## config.mk

```make
export PLATFORM = ihp-sg13g2
export DESIGN_NAME = mdio_read_seq_ctrl
export DESIGN_NICKNAME = d
export VERILOG_FILES = /design/src/rtl/mdio_read_seq_ctrl.sv
export SDC_FILE = /design/constraint.sdc
export NUM_CORES = 1
export LEC_CHECK = 0
export BUFFER_PORTS_ARGS = -buffer_cell sg13g2_buf_2
export CAP_MARGIN = 40
export CORE_MARGIN = 30
export CORE_UTILIZATION = 50
export CTS_BUF_LIST = sg13g2_buf_8
export DETAILED_ROUTE_END_ITERATION = 8
export PLACE_DENSITY_LB_ADDON = 0.25
export SLEW_MARGIN = 20
export SYNTH_ARGS = -nofsm -noshare
export SYNTH_HDL_FRONTEND = slang
export SYNTH_SLANG_ARGS = --single-unit
```

## constraint.sdc

```tcl
create_clock -name clk -period 3.55 [get_ports clk]
set_clock_uncertainty 0.15 [all_clocks]
set_input_delay 0.5325 -clock clk [delete_from_list [all_inputs] [get_ports clk]]
set_output_delay 0.5325 -clock clk [all_outputs]
set_load 0.05 [all_outputs]
```

## src/rtl/mdio_read_seq_ctrl.sv

```systemverilog
// Bulk MDIO readback sequencer: walks data_sel/address space, issues one read per word,
// captures the fixed-latency result and hands {sel,addr,data} downstream over valid/ready.
module mdio_read_seq_ctrl #(
  parameter int ADDR_W = 15,
  parameter int SEL_W  = 7,
  parameter int RD_LAT = 3
) (
  input  logic              clk,
  input  logic              rstn,
  input  logic              start,
  input  logic              abort,
  input  logic              cfg_96path_en,
  input  logic [ADDR_W-1:0] cfg_addr_start,
  input  logic [ADDR_W-1:0] cfg_addr_end,
  input  logic [8:0]        rd_data,
  output logic              seq_rd_pulse,
  output logic [SEL_W-1:0]  seq_data_sel,
  output logic [ADDR_W-1:0] seq_mem_addr,
  output logic              out_valid,
  input  logic              out_ready,
  output logic [SEL_W-1:0]  out_sel,
  output logic [ADDR_W-1:0] out_addr,
  output logic [8:0]        out_data,
  output logic              busy,
  output logic              done,
  output logic              aborted
);

  localparam int CNT_W = (RD_LAT > 1) ? $clog2(RD_LAT) : 1;

  localparam logic [2:0] S_IDLE  = 3'd0;
  localparam logic [2:0] S_ISSUE = 3'd1;
  localparam logic [2:0] S_WAIT  = 3'd2;
  localparam logic [2:0] S_PUSH  = 3'd3;
  localparam logic [2:0] S_FIN   = 3'd4;

  logic [2:0]        state;
  logic [CNT_W-1:0]  wait_cnt;
  logic [ADDR_W-1:0] addr_first;
  logic [ADDR_W-1:0] addr_last;
  logic [SEL_W-1:0]  sel_last;
  logic              at_addr_last;
  logic              last_word;

  always_comb begin
    at_addr_last = (seq_mem_addr == addr_last);
    last_word    = at_addr_last && (seq_data_sel == sel_last);
  end

  always_ff @(posedge clk or negedge rstn) begin
    if (!rstn) begin
      state        <= S_IDLE;
      wait_cnt     <= '0;
      addr_first   <= '0;
      addr_last    <= '0;
      sel_last     <= '0;
      seq_rd_pulse <= 1'b0;
      seq_data_sel <= '0;
      seq_mem_addr <= '0;
      out_valid    <= 1'b0;
      out_sel      <= '0;
      out_addr     <= '0;
      out_data     <= '0;
      busy         <= 1'b0;
      done         <= 1'b0;
      aborted      <= 1'b0;
    end else begin
      seq_rd_pulse <= 1'b0;
      done         <= 1'b0;
      aborted      <= 1'b0;
      if (abort && (state != S_IDLE)) begin
        state     <= S_IDLE;
        out_valid <= 1'b0;
        busy      <= 1'b0;
        aborted   <= 1'b1;
      end else begin
        case (state)
          S_IDLE: begin
            if (start && !abort) begin
              addr_first   <= cfg_addr_start;
              // end below start collapses to a single address per sel
              addr_last    <= (cfg_addr_end < cfg_addr_start) ? cfg_addr_start : cfg_addr_end;
              sel_last     <= cfg_96path_en ? SEL_W'(95) : SEL_W'(47);
              seq_data_sel <= '0;
              seq_mem_addr <= cfg_addr_start;
              seq_rd_pulse <= 1'b1;
              busy         <= 1'b1;
              state        <= S_ISSUE;
            end
          end
          S_ISSUE: begin
            wait_cnt <= CNT_W'(RD_LAT - 1);
            state    <= S_WAIT;
          end
          S_WAIT: begin
            if (wait_cnt == '0) begin
              out_data  <= rd_data;
              out_sel   <= seq_data_sel;
              out_addr  <= seq_mem_addr;
              out_valid <= 1'b1;
              state     <= S_PUSH;
            end else begin
              wait_cnt <= wait_cnt - CNT_W'(1);
            end
          end
          S_PUSH: begin
            if (out_ready) begin
              out_valid <= 1'b0;
              if (last_word) begin
                done  <= 1'b1;
                state <= S_FIN;
              end else begin
                if (at_addr_last) begin
                  seq_mem_addr <= addr_first;
                  seq_data_sel <= seq_data_sel + SEL_W'(1);
                end else begin
                  seq_mem_addr <= seq_mem_addr + ADDR_W'(1);
                end
                seq_rd_pulse <= 1'b1;
                state        <= S_ISSUE;
              end
            end
          end
          S_FIN: begin
            busy  <= 1'b0;
            state <= S_IDLE;
          end
          default: begin
            busy  <= 1'b0;
            state <= S_IDLE;
          end
        endcase
      end
    end
  end

endmodule
```

Word level (Yosys, flattened, before mapping) --
Cells that the tools add are included.
Word-level totals: bits of input ports 45, output and inout port bits 58, logic and storage cells 90, flip-flop bits (word level) 100
Operators by class: reduce and logical (&&, ||, !) cells 19, mux-type cells 37, order comparisons 1, bitwise gates (word level) 1, add/subtract/negate cells 3, eq/ne operators 14
Operators with widths (number):
- two-way mux 15 bit | 5
- two-way mux 7 bit | 5
- one-hot mux 15 bit (2 select lines) | 1
- adder 15 x 1 -> 15 bit, second input constant | 1
- equality test 15 bit | 1
- less-than comparator 15 bit | 1
- two-way mux 3 bit | 5
- AND reduction 3 bit | 5
- two-way mux 1 bit | 14
- one-hot mux 7 bit (2 select lines) | 1
- one-hot mux 3 bit (4 select lines) | 1
- != test 2 bit, second input constant | 5
- != test 3 bit, second input constant | 3
- adder 7 x 1 -> 7 bit, second input constant | 1
- equality test 7 bit | 1
- equality test 3 x 2 -> 1 bit, second input constant | 2
- one-hot mux 1 bit (2 select lines) | 3
- AND reduction 6 bit | 1
- nonzero test 3 bit | 2
- AND reduction 5 bit | 1
- one-hot mux 2 bit (2 select lines) | 1
- nonzero test 2 bit | 2
- equality test 3 x 1 -> 1 bit, second input constant | 1
- logical AND 1 bit | 3
- other kinds (9) | 9

Longest topological paths before layout --
Gate-level depths: netlist of the first run.
depth in word-level cells 6, mapped depth 11, gate-level depth less buffers 8

Worst setup path before layout of the first run --
Ideal clock, no wire load.
kind input port to flip-flop, from input port cfg_addr_start[12], to register addr_last[12], library setup time 138 ps, cell stages on the path 9, buffers on the path 2, path slack 1791 ps, required time 3262 ps, data arrival time 1471 ps, cells stage by stage buf_8 nor2b_1 a22oi_1 nand4_1 a21oi_2 buf_8 nor3_1 or2_1 a221oi_1
On the way: cells in the longest elaborated chain, start to end 2
Ends and longest elaborated chain:
- from (decl) | line 13 | input logic [ADDR_W-1:0] cfg_addr_start,
- less-than comparator 15 bit | line 82 | addr_last <= (cfg_addr_end < cfg_addr_start) ? cfg_addr_start : cfg_addr_end;
- two-way mux 15 bit (*) | line 82
- to (signal assigned) | line 82
- to (decl) | line 40 | logic [ADDR_W-1:0] addr_last;
Every way passes the cells marked *; elsewhere a longest branch is shown, timed or not. A chain may end at the register's enable or synchronous reset.

Final worst setup path of the first run --
from register seq_mem_addr[0], to register seq_data_sel[0]
On the way: cells in the longest elaborated chain, start to end 4, elaborated cells between the ends (all ways) 5, classes of those cells eq/ne: 3; reduce/logical: 2
Ends and longest elaborated chain:
- from (decl) | line 18 | output logic [ADDR_W-1:0] seq_mem_addr,
- from (signal assigned) | line 85 | seq_mem_addr <= cfg_addr_start;
- from (signal assigned) | line 114 | seq_mem_addr <= addr_first;
- from (signal assigned) | line 117 | seq_mem_addr <= seq_mem_addr + ADDR_W'(1);
- equality test 15 bit (*) | line 46 | at_addr_last = (seq_mem_addr == addr_last);
- logical AND 1 bit | line 47 | last_word = at_addr_last && (seq_data_sel == sel_last);
- != test 2 bit (no line)
- AND reduction 6 bit (no line) (*)
- to (signal assigned) | line 115 | seq_data_sel <= seq_data_sel + SEL_W'(1);
- to (decl) | line 17 | output logic [SEL_W-1:0] seq_data_sel,
Marked as above.

==> flow_metrics.env, run 1 <==
export IMPL_wl_metal2_um=10050
export IMPL_fillers=1099
export IMPL_netlist_area_um2=10020
export IMPL_criticalPathCategory="reg -> reg"
export IMPL_grt_pass1_vias=4892
export IMPL_insertion_delay_ns=0.23
export IMPL_cts_buffers=17
export IMPL_synthXorXnorAreaFrac=0.03911
export IMPL_drv_fanout=1
export IMPL_seqCellArea_um2=4703
export IMPL_htree_num_levels=4
export IMPL_synthesis_nets=640
export IMPL_syn_to_final_growth_pct=10.61
export IMPL_finalHoldViolations=0
export IMPL_ctsResizeCount=0
export IMPL_grt_pass1_wl_um=32360
export IMPL_start_kind="flop"
export IMPL_cts_max_path_buffers=2
export IMPL_drt_iter0_drc=315
export IMPL_rows=37
export IMPL_stdcell_count=716
export IMPL_violations="max-fanout violations"
export IMPL_ioPinCount=103
export IMPL_drt_wl_total_um=21320
export IMPL_netlist_area_leader_share=0.4693
export IMPL_finalMaxSlewViolations=0
export IMPL_cts_root_buffer="buf_8"
export IMPL_diodes=0
export IMPL_groute_usage_overall=0.07085
export IMPL_die_y_um=201.6
export IMPL_stdcell_area_um2=11080
export IMPL_synth_mux_area_frac=0.07424
export IMPL_grt_max_degree=17
export IMPL_tritoncts="built"
export IMPL_yosys_warnings=1
export IMPL_clkSinkCount=96
export IMPL_synth_yosys_seq_area_share=0.4693
export IMPL_vdd_drop_max_uv=3194
export IMPL_fin_crit_ns=2.075
export IMPL_cts_hold_fix_buffers=0
export IMPL_dpl_hpwl_um=17300
export IMPL_rsz0062_at_grt="no"
export IMPL_cp_common_cell="buf_1"
export IMPL_metal3RoutedLength_um=10680
export IMPL_fin_tns_setup_ns=0
export IMPL_ys_ff_latch=96
export IMPL_final_nets=763
export IMPL_critPathMaxFanout=8
export IMPL_pwr_density_cell_nw_per_um2=384.3
export IMPL_worstMarginPinSlew_ns=0.4505
export IMPL_timing_slew_headroom=0.8203
export IMPL_overflow=0
export IMPL_dp_slack_ns=1.364
export IMPL_via_per_inst=6.550
export IMPL_synth_simple_gate_area_frac=0.2017
export IMPL_synth_compound_gate_area_share=0.1374
export IMPL_fmax_mhz=482.0
export IMPL_end_kind="flop"
export IMPL_synthFlopType="dfrbpq_1"
export IMPL_cts_clk_slew_worst_paths_ns=0.03
export IMPL_critPathRequiredTime_ns=3.50
export IMPL_cp_arrival_ns=2.03
export IMPL_hold_path_class="reg -> reg"
export IMPL_status="finished with violations"
export IMPL_p_leak_nw=599.9
export IMPL_setup_ws_ns=1.475
export IMPL_tap_cell_count=0
export IMPL_crit_chain="xor2_1 -> nor4_2 -> nand4_1 -> nor2_1 -> buf_1 -> buf_1 -> nand2_1 -> or4_1 -> o21ai_1"
export IMPL_vias=4690
export IMPL_firstDrtPassIters=4
export IMPL_routedWlPerCell_um=29.77
export IMPL_critPathMaxStageDelay_ns=0.28
export IMPL_core_um2=19740
export IMPL_place_inst=699
export IMPL_final_cell_mix="buf_2, dfrbpq_1, o21ai_1"
export IMPL_postSynthCellCount=595
export IMPL_die_w_um=201.6
export IMPL_yosysUniqueCellTypes=37
export IMPL_finalCritPeriodShare=0.5845
export IMPL_syn_avg_cell_area_um2=16.84
export IMPL_synth_top_cells_by_area="dfrbpq_1, mux2_1, o21ai_1"
export IMPL_fin_util=0.5616
export IMPL_cts_setup_buffers=0
export IMPL_drtAntennaViolNets=0
export IMPL_drv_cap=0
export IMPL_wl_metal4_um=589
export IMPL_r2r_start="seq_mem_addr[0]"
export IMPL_totalPowerFinal_mw=4.259
export IMPL_critPathSlowestCell="dfrbpq_1"
export IMPL_worstHoldStart="out_addr[0]"
export IMPL_final_common_cell="buf_2"
export IMPL_fp_dieArea_um2=40630
export IMPL_synth_comb_area_leader="simple AND/OR/NAND/NOR gates"
export IMPL_initial_core_util=0.5077
export IMPL_port_buffers=102
export IMPL_multi_input_area_um2=4534
export IMPL_drive_gt1_frac=0.1830
export IMPL_globalplace_congestion=0.5491
export IMPL_yosysTopAreaCell="dfrbpq_1"
export IMPL_antenna_found_initial=0
export IMPL_place_area_um2=10680
export IMPL_finalSetupViolations=0
export IMPL_crit_start="seq_mem_addr[0]"
export IMPL_timing_hold_ws_ns=0.1300
export IMPL_route_detailed_drc=0
## final cells by class
type | instances | area share
multi-input cells | 425 | 0.4091
repair buffers | 154 | 0.1175
flip-flops and latches | 96 | 0.4243
inverters | 24 | 0.01293
clock buffers | 17 | 0.03618
## worst paths after layout
check                                  end  cells after the start  slack [ns]
max                        seq_data_sel[0]                      9        1.48
min                            out_addr[0]                      2        0.13
max reg2reg                seq_data_sel[0]                      9        1.48
min reg2reg                    out_addr[0]                      2        0.13
max in group asynchronous      out_data[4]                      4        2.06
min in group asynchronous   addr_first[13]                      1        0.41
## critical path, delay by kind of cell (launching register included)
family / cells / cell delay (ns)
buf+inv: 2 / 0.38
flops: 1 / 0.28
xor+xnor: 1 / 0.12
compound gates: 1 / 0.04
simple gates: 5 / 0.97
## logic make-up (layout without fill, tap and decap cells)
family | Yosys count | after routing
AO/OA/AOI/OAI | 133 | 133
XOR/XNOR | 27 | 27
buffers and inverters | 74 | 195
flip-flops | 96 | 96
multiplexers | 41 | 41
AND/OR/NAND/NOR | 224 | 224
## registers in the layout (all words and copies together), names as in the netlist
register / cells
busy: 1
addr_last: 15
addr_first: 15
sel_last: 3
done: 1
seq_data_sel: 7
out_sel: 7
state: 3
aborted: 1
out_addr: 15
wait_cnt: 2
seq_rd_pulse: 1
out_valid: 1
out_data: 9
seq_mem_addr: 15
## metal layers
metal / global-route usage / part of all wire / vias to the layer above
Metal1: - / - / 2399
Metal2: 0.1618 / 0.47 / 2173
Metal3: 0.1246 / 0.50 / 118
Metal4: 0.0006661 / 0.028 / 0
Metal5: 0 / 0 / -
## report_power, final
part	total, mW	internal (mW)	switching, mW
sequential	2.27	2.05	0.221
clock	0.604	0.348	0.255
combinational	1.38	0.521	0.862
## synthesized netlist by cell type, drive strengths merged (16+ instances only)
cell type  count
nor3          40
a22oi         16
nand2b        19
xor2          17
mux2          41
inv           24
dfrbpq        96
nor2          40
buf           50
a221oi        21
nand2         52
a21oi         34
o21ai         58
Note: power is estimated with default switching activity, not from simulation.
==> run 2, diff against run 1 <==
Clock period 3.55 ns to 1.8 ns, I/O delays scaled along.
==> flow_metrics.env, run 2 (synthesis results as in run 1) <==
export IMPL_pwr_share_comb=0.347
export IMPL_finalHoldViolations=0
export IMPL_drive_gt1_frac=0.2013
export IMPL_finalCritPeriodShare=0.9340
export IMPL_cp_arrival_ns=1.64
export IMPL_finalSetupViolations=0
export IMPL_hold_path_class="in -> reg"
export IMPL_syn_to_final_growth_pct=13.92
export IMPL_fillers=1084
export IMPL_final_common_cell="buf_2"
export IMPL_cts_buffers=17
export IMPL_initial_core_util=0.5077
export IMPL_vdd_drop_max_uv=9203
export IMPL_rows=37
export IMPL_final_nets=797
export IMPL_vias=4850
export IMPL_ioPinCount=103
export IMPL_core_um2=19740
export IMPL_p_switching_mw=2.709
export IMPL_drv_fanout=1
export IMPL_die_y_um=201.6
export IMPL_via_per_inst=6.467
export IMPL_port_buffers=102
export IMPL_start_kind="flop"
export IMPL_power_frac_seq=0.515
export IMPL_violations="max-fanout violations"
export IMPL_overflow=0
export IMPL_metal3RoutedLength_um=10890
export IMPL_ctsResizeCount=0
export IMPL_rsz0062_at_grt="no"
export IMPL_end_kind="flop"
export IMPL_p_leak_nw=582.7
export IMPL_clkSinkCount=96
export IMPL_totalPowerFinal_mw=8.545
export IMPL_drv_cap=0
export IMPL_htree_num_levels=4
export IMPL_wl_metal2_um=10470
export IMPL_worstMarginPinSlew_ns=0.2744
export IMPL_worst_path_stages=8
export IMPL_stdcell_area_um2=11420
export IMPL_fp_dieArea_um2=40630
export IMPL_tritoncts="built"
export IMPL_drtAntennaViolNets=0
export IMPL_critPathSlowestCell="and4_1"
export IMPL_fin_crit_ns=1.681
export IMPL_p_int_mw=5.835
export IMPL_drt_wl_total_um=22180
export IMPL_setup_ws_ns=0.1189
export IMPL_critPathMaxFanout=7
export IMPL_cts_root_buffer="buf_8"
export IMPL_final_cell_mix="buf_2, dfrbpq_1, buf_1"
export IMPL_antenna_found_initial=0
export IMPL_insertion_delay_ns=0.23
export IMPL_place_area_um2=11020
export IMPL_dp_slack_ns=0.07947
export IMPL_cts_clk_slew_worst_paths_ns=0.03
export IMPL_grt_pass1_vias=4925
export IMPL_r2r_cells=8
export IMPL_pwr_density_cell_nw_per_um2=748.5
export IMPL_critPathRequiredTime_ns=1.76
export IMPL_multi_input_area_um2=4534
export IMPL_cts_setup_buffers=0
export IMPL_timing_hold_ws_ns=0.03893
export IMPL_p_sw_frac=0.3171
export IMPL_diodes=0
export IMPL_holdPathStages=2
export IMPL_rr_endpoint="seq_mem_addr[14]"
export IMPL_grt_max_degree=17
export IMPL_globalplace_congestion=0.5499
export IMPL_tap_cell_count=0
export IMPL_rrSetupSlack_ns=0.12
export IMPL_cts_hold_fix_buffers=0
export IMPL_die_w_um=201.6
export IMPL_route_detailed_drc=0
export IMPL_grt_pass1_wl_um=33370
export IMPL_timing_slew_headroom=0.8906
export IMPL_crit_buf_inv=1
export IMPL_wl_metal4_um=781
export IMPL_fin_tns_setup_ns=0
export IMPL_seqCellArea_um2=4703
export IMPL_crit_chain="buf_2 -> and4_1 -> nand3_1 -> nor3_2 -> nand3b_1 -> mux2_1 -> o21ai_1 -> nand2b_1"
export IMPL_status="finished with violations"
export IMPL_fmax_mhz=594.8
export IMPL_groute_usage_overall=0.07331
export IMPL_critPathMaxStageDelay_ns=0.24
export IMPL_criticalPathCategory="reg -> reg"
export IMPL_drt_iter0_drc=352
export IMPL_finalMaxSlewViolations=0
export IMPL_crit_family="simple AND/OR/NAND/NOR gates"
export IMPL_pwr_share_clk=0.138
export IMPL_firstDrtPassIters=5
export IMPL_routedWlPerCell_um=29.58
export IMPL_worstHoldStart="cfg_96path_en"
export IMPL_dpl_hpwl_um=18360
export IMPL_cts_max_path_buffers=2
export IMPL_r2r_start="seq_mem_addr[0]"
export IMPL_min_to="sel_last[5]"
run 2: worst max path at each step:
| stage | end | slack, ns | start |
|---|---|---|---|
| 3_3_place_gp | addr_last[5] | 0.11 | cfg_addr_start[11] |
| 2_1_floorplan | seq_data_sel[4] | 0.09 | seq_mem_addr[0] |
| 4_1_cts | seq_mem_addr[14] | 0.14 | seq_mem_addr[1] |
| 3_5_place_dp | addr_last[4] | 0.08 | cfg_addr_start[11] |
| 6_report | seq_mem_addr[14] | 0.12 | seq_mem_addr[0] |
| 5_1_grt | seq_mem_addr[14] | 0.008 | seq_data_sel[1] |
run 2: final cells by class:
| cell class | count | area share |
|---|---|---|
| multi-input cells | 425 | 0.3972 |
| flip-flops and latches | 96 | 0.4120 |
| clock buffers | 17 | 0.03512 |
| inverters | 24 | 0.01256 |
| repair buffers | 188 | 0.1432 |
run 2: through the flow:
step	cells	util
2_1_floorplan	595	-
3_3_place_gp	733	0.5581
3_5_place_dp	733	0.5581
4_1_cts	750	0.5784
5_1_grt	750	0.5784
6_report	750	0.5784
run 2: per-layer routing:
metal | track usage | vias up | part of all wire
Metal1 | - | 2464 | -
Metal2 | 0.1735 | 2232 | 0.47
Metal3 | 0.1244 | 147 | 0.49
Metal4 | 0.0004441 | 7 | 0.035
Metal5 | 0 | - | 0.0018
run 2: power by group through the flow:
stage          clock (mW)  combinational [mW]  sequential, mW
6_report             1.18                2.96            4.40
5_1_grt              1.27                3.19            4.47
4_1_cts              1.20                2.98            4.41
3_5_place_dp            0                2.97            4.43
3_3_place_gp            0                2.93            4.41
2_1_floorplan           0                1.44            5.09
run 2: worst reg2reg max path, stage delays in order, from the launching register on:
cell and delay (ns):
dfrbpq_1 0.19, buf_2 0.12, and4_1 0.24, nand3_1 0.23, nor3_2 0.18, nand3b_1 0.11
mux2_1 0.14, o21ai_1 0.11, nand2b_1 0.09
==> run 3, diff against run 2 <==
Settings changed: CORE_MARGIN 30 to 20.
==> flow_metrics.env, run 3 (synthesis results as in run 1) <==
export IMPL_status="finished with violations"
export IMPL_violations="max-fanout violations"
export IMPL_fin_crit_ns=1.685
export IMPL_rrSetupSlack_ns=0.11
export IMPL_finalHoldViolations=0
export IMPL_rows=36
export IMPL_finalCritPeriodShare=0.9363
export IMPL_groute_usage_overall=0.08717
export IMPL_firstDrtPassIters=4
export IMPL_fp_dieArea_um2=32970
export IMPL_timing_hold_ws_ns=0.04319
export IMPL_routedWlPerCell_um=28.51
export IMPL_tap_cell_count=0
export IMPL_dpl_hpwl_um=17220
export IMPL_die_w_um=181.6
export IMPL_globalplace_congestion=0.5306
export IMPL_diodes=0
export IMPL_ioPinCount=103
export IMPL_tritoncts="built"
export IMPL_drt_iter0_drc=257
export IMPL_crit_buf_inv=2
export IMPL_wl_metal2_um=10260
export IMPL_drt_wl_total_um=21240
export IMPL_drive_gt1_frac=0.1987
export IMPL_crit_start="seq_mem_addr[0]"
export IMPL_syn_to_final_growth_pct=13.38
export IMPL_r2r_start="seq_mem_addr[0]"
export IMPL_end_kind="flop"
export IMPL_overflow=0
export IMPL_final_nets=792
export IMPL_start_kind="flop"
export IMPL_crit_chain="xor2_1 -> nor4_2 -> nand4_1 -> nor2_1 -> buf_1 -> buf_2 -> and3_1 -> a21oi_1 -> o21ai_1"
export IMPL_r2r_cells=9
export IMPL_core_um2=19200
export IMPL_initial_core_util=0.5218
export IMPL_critPathMaxStageDelay_ns=0.23
export IMPL_via_per_inst=6.478
export IMPL_crit_family="simple AND/OR/NAND/NOR gates"
export IMPL_p_leak_nw=551.8
export IMPL_finalMaxSlewViolations=0
export IMPL_timing_slew_headroom=0.8752
export IMPL_clkSinkCount=96
export IMPL_drv_fanout=1
export IMPL_fin_tns_setup_ns=0
export IMPL_drv_cap=0
export IMPL_crit_path_end="seq_mem_addr[11]"
export IMPL_critPathRequiredTime_ns=1.75
export IMPL_antenna_found_initial=0
export IMPL_grt_max_degree=17
export IMPL_fmax_mhz=593.3
export IMPL_vias=4826
export IMPL_worst_path_stages=9
export IMPL_port_buffers=102
export IMPL_rsz0062_at_grt="no"
export IMPL_die_y_um=181.6
export IMPL_drtAntennaViolNets=0
export IMPL_finalSetupViolations=0
export IMPL_vdd_drop_max_uv=9153
export IMPL_pwr_density_cell_nw_per_um2=747.3
export IMPL_cts_root_buffer="buf_8"
export IMPL_cts_buffers=17
export IMPL_route_detailed_drc=0
export IMPL_rr_endpoint="seq_mem_addr[11]"
export IMPL_htree_num_levels=4
export IMPL_final_common_cell="buf_2"
export IMPL_grt_pass1_vias=5009
export IMPL_wl_metal4_um=766
export IMPL_insertion_delay_ns=0.23
export IMPL_cts_clk_slew_worst_paths_ns=0.03
export IMPL_final_cell_mix="buf_2, dfrbpq_1, buf_1"
export IMPL_hold_path_class="in -> reg"
export IMPL_cts_max_path_buffers=2
export IMPL_criticalPathCategory="reg -> reg"
export IMPL_grt_pass1_wl_um=33050
export IMPL_metal3RoutedLength_um=10220
export IMPL_worstMarginPinSlew_ns=0.3130
export IMPL_cp_arrival_ns=1.64
export IMPL_critPathMaxFanout=8
export IMPL_critPathSlowestCell="dfrbpq_2"
==> run 3: cell types whose count changed in the layout (fill, tap and decap cells not counted) <==
cell	previous run	this run
buf_4	1	4
dfrbpq_1	96	95
buf_2	118	113
dfrbpq_2	0	1
buf_1	66	65
buf_8	20	18
==> run 3: final cells by class <==
cell class,count,area (µm²)
clock buffer,17,401.0
fill,1039,7842
inverter,24,143.3
multi-input combinational,425,4534
sequential,96,4705
timing repair buffer,183,1579
==> run 3: worst min path at each step <==
stage,start,end,slack (ns),cells past startpoint
2_1_floorplan,addr_first[4],addr_first[4],0.11,2
3_3_place_gp,out_addr[0],out_addr[0],0.12,2
3_5_place_dp,out_sel[2],out_sel[2],0.13,2
4_1_cts,cfg_96path_en,sel_last[5],0.03,2
5_1_grt,cfg_96path_en,sel_last[5],0.03,2
6_report,cfg_96path_en,sel_last[5],0.04,2
==> run 3: worst register-to-register path, stage delays in order (launching register included) <==
cell	delay, ns
dfrbpq_2	0.23
xor2_1	0.12
nor4_2	0.15
nand4_1	0.17
nor2_1	0.14
buf_1	0.16
buf_2	0.16
and3_1	0.14
a21oi_1	0.05
o21ai_1	0.10
==> run 3: metal layers <==
layer   part of all wire  vias up  global-route usage
Metal5                 0        -                   0
Metal4             0.036        0            0.002298
Metal3              0.48      115              0.1478
Metal2              0.48     2247              0.2050
Metal1                 -     2464                   -
==> run 3: report_power, final <==
group	switching, mW	internal, mW
Sequential	0.375	4.05
Clock	0.506	0.687
Combinational	1.79	1.08
==> run 3: what timing repair did <==
action                     in CTS  in global routing
setup buffers                   0                  1
resized for setup               0                  5
setup endpoints to repair       0                 15
hold buffers                    0                  0
==> run 3: metrics by stage <==
step	worst slack [ns]	cells	util	total power [mW]	instance area (µm²)
after floorplan	0.09484	595	-	6.532	10020
after global routing	0.004823	745	0.5916	8.886	11360
after global placement	0.1355	727	0.5699	7.270	10940
after CTS	0.05349	744	0.5908	8.527	11350
after detailed placement	0.04909	727	0.5699	7.328	10940
final	0.1147	745	0.5916	8.491	11360
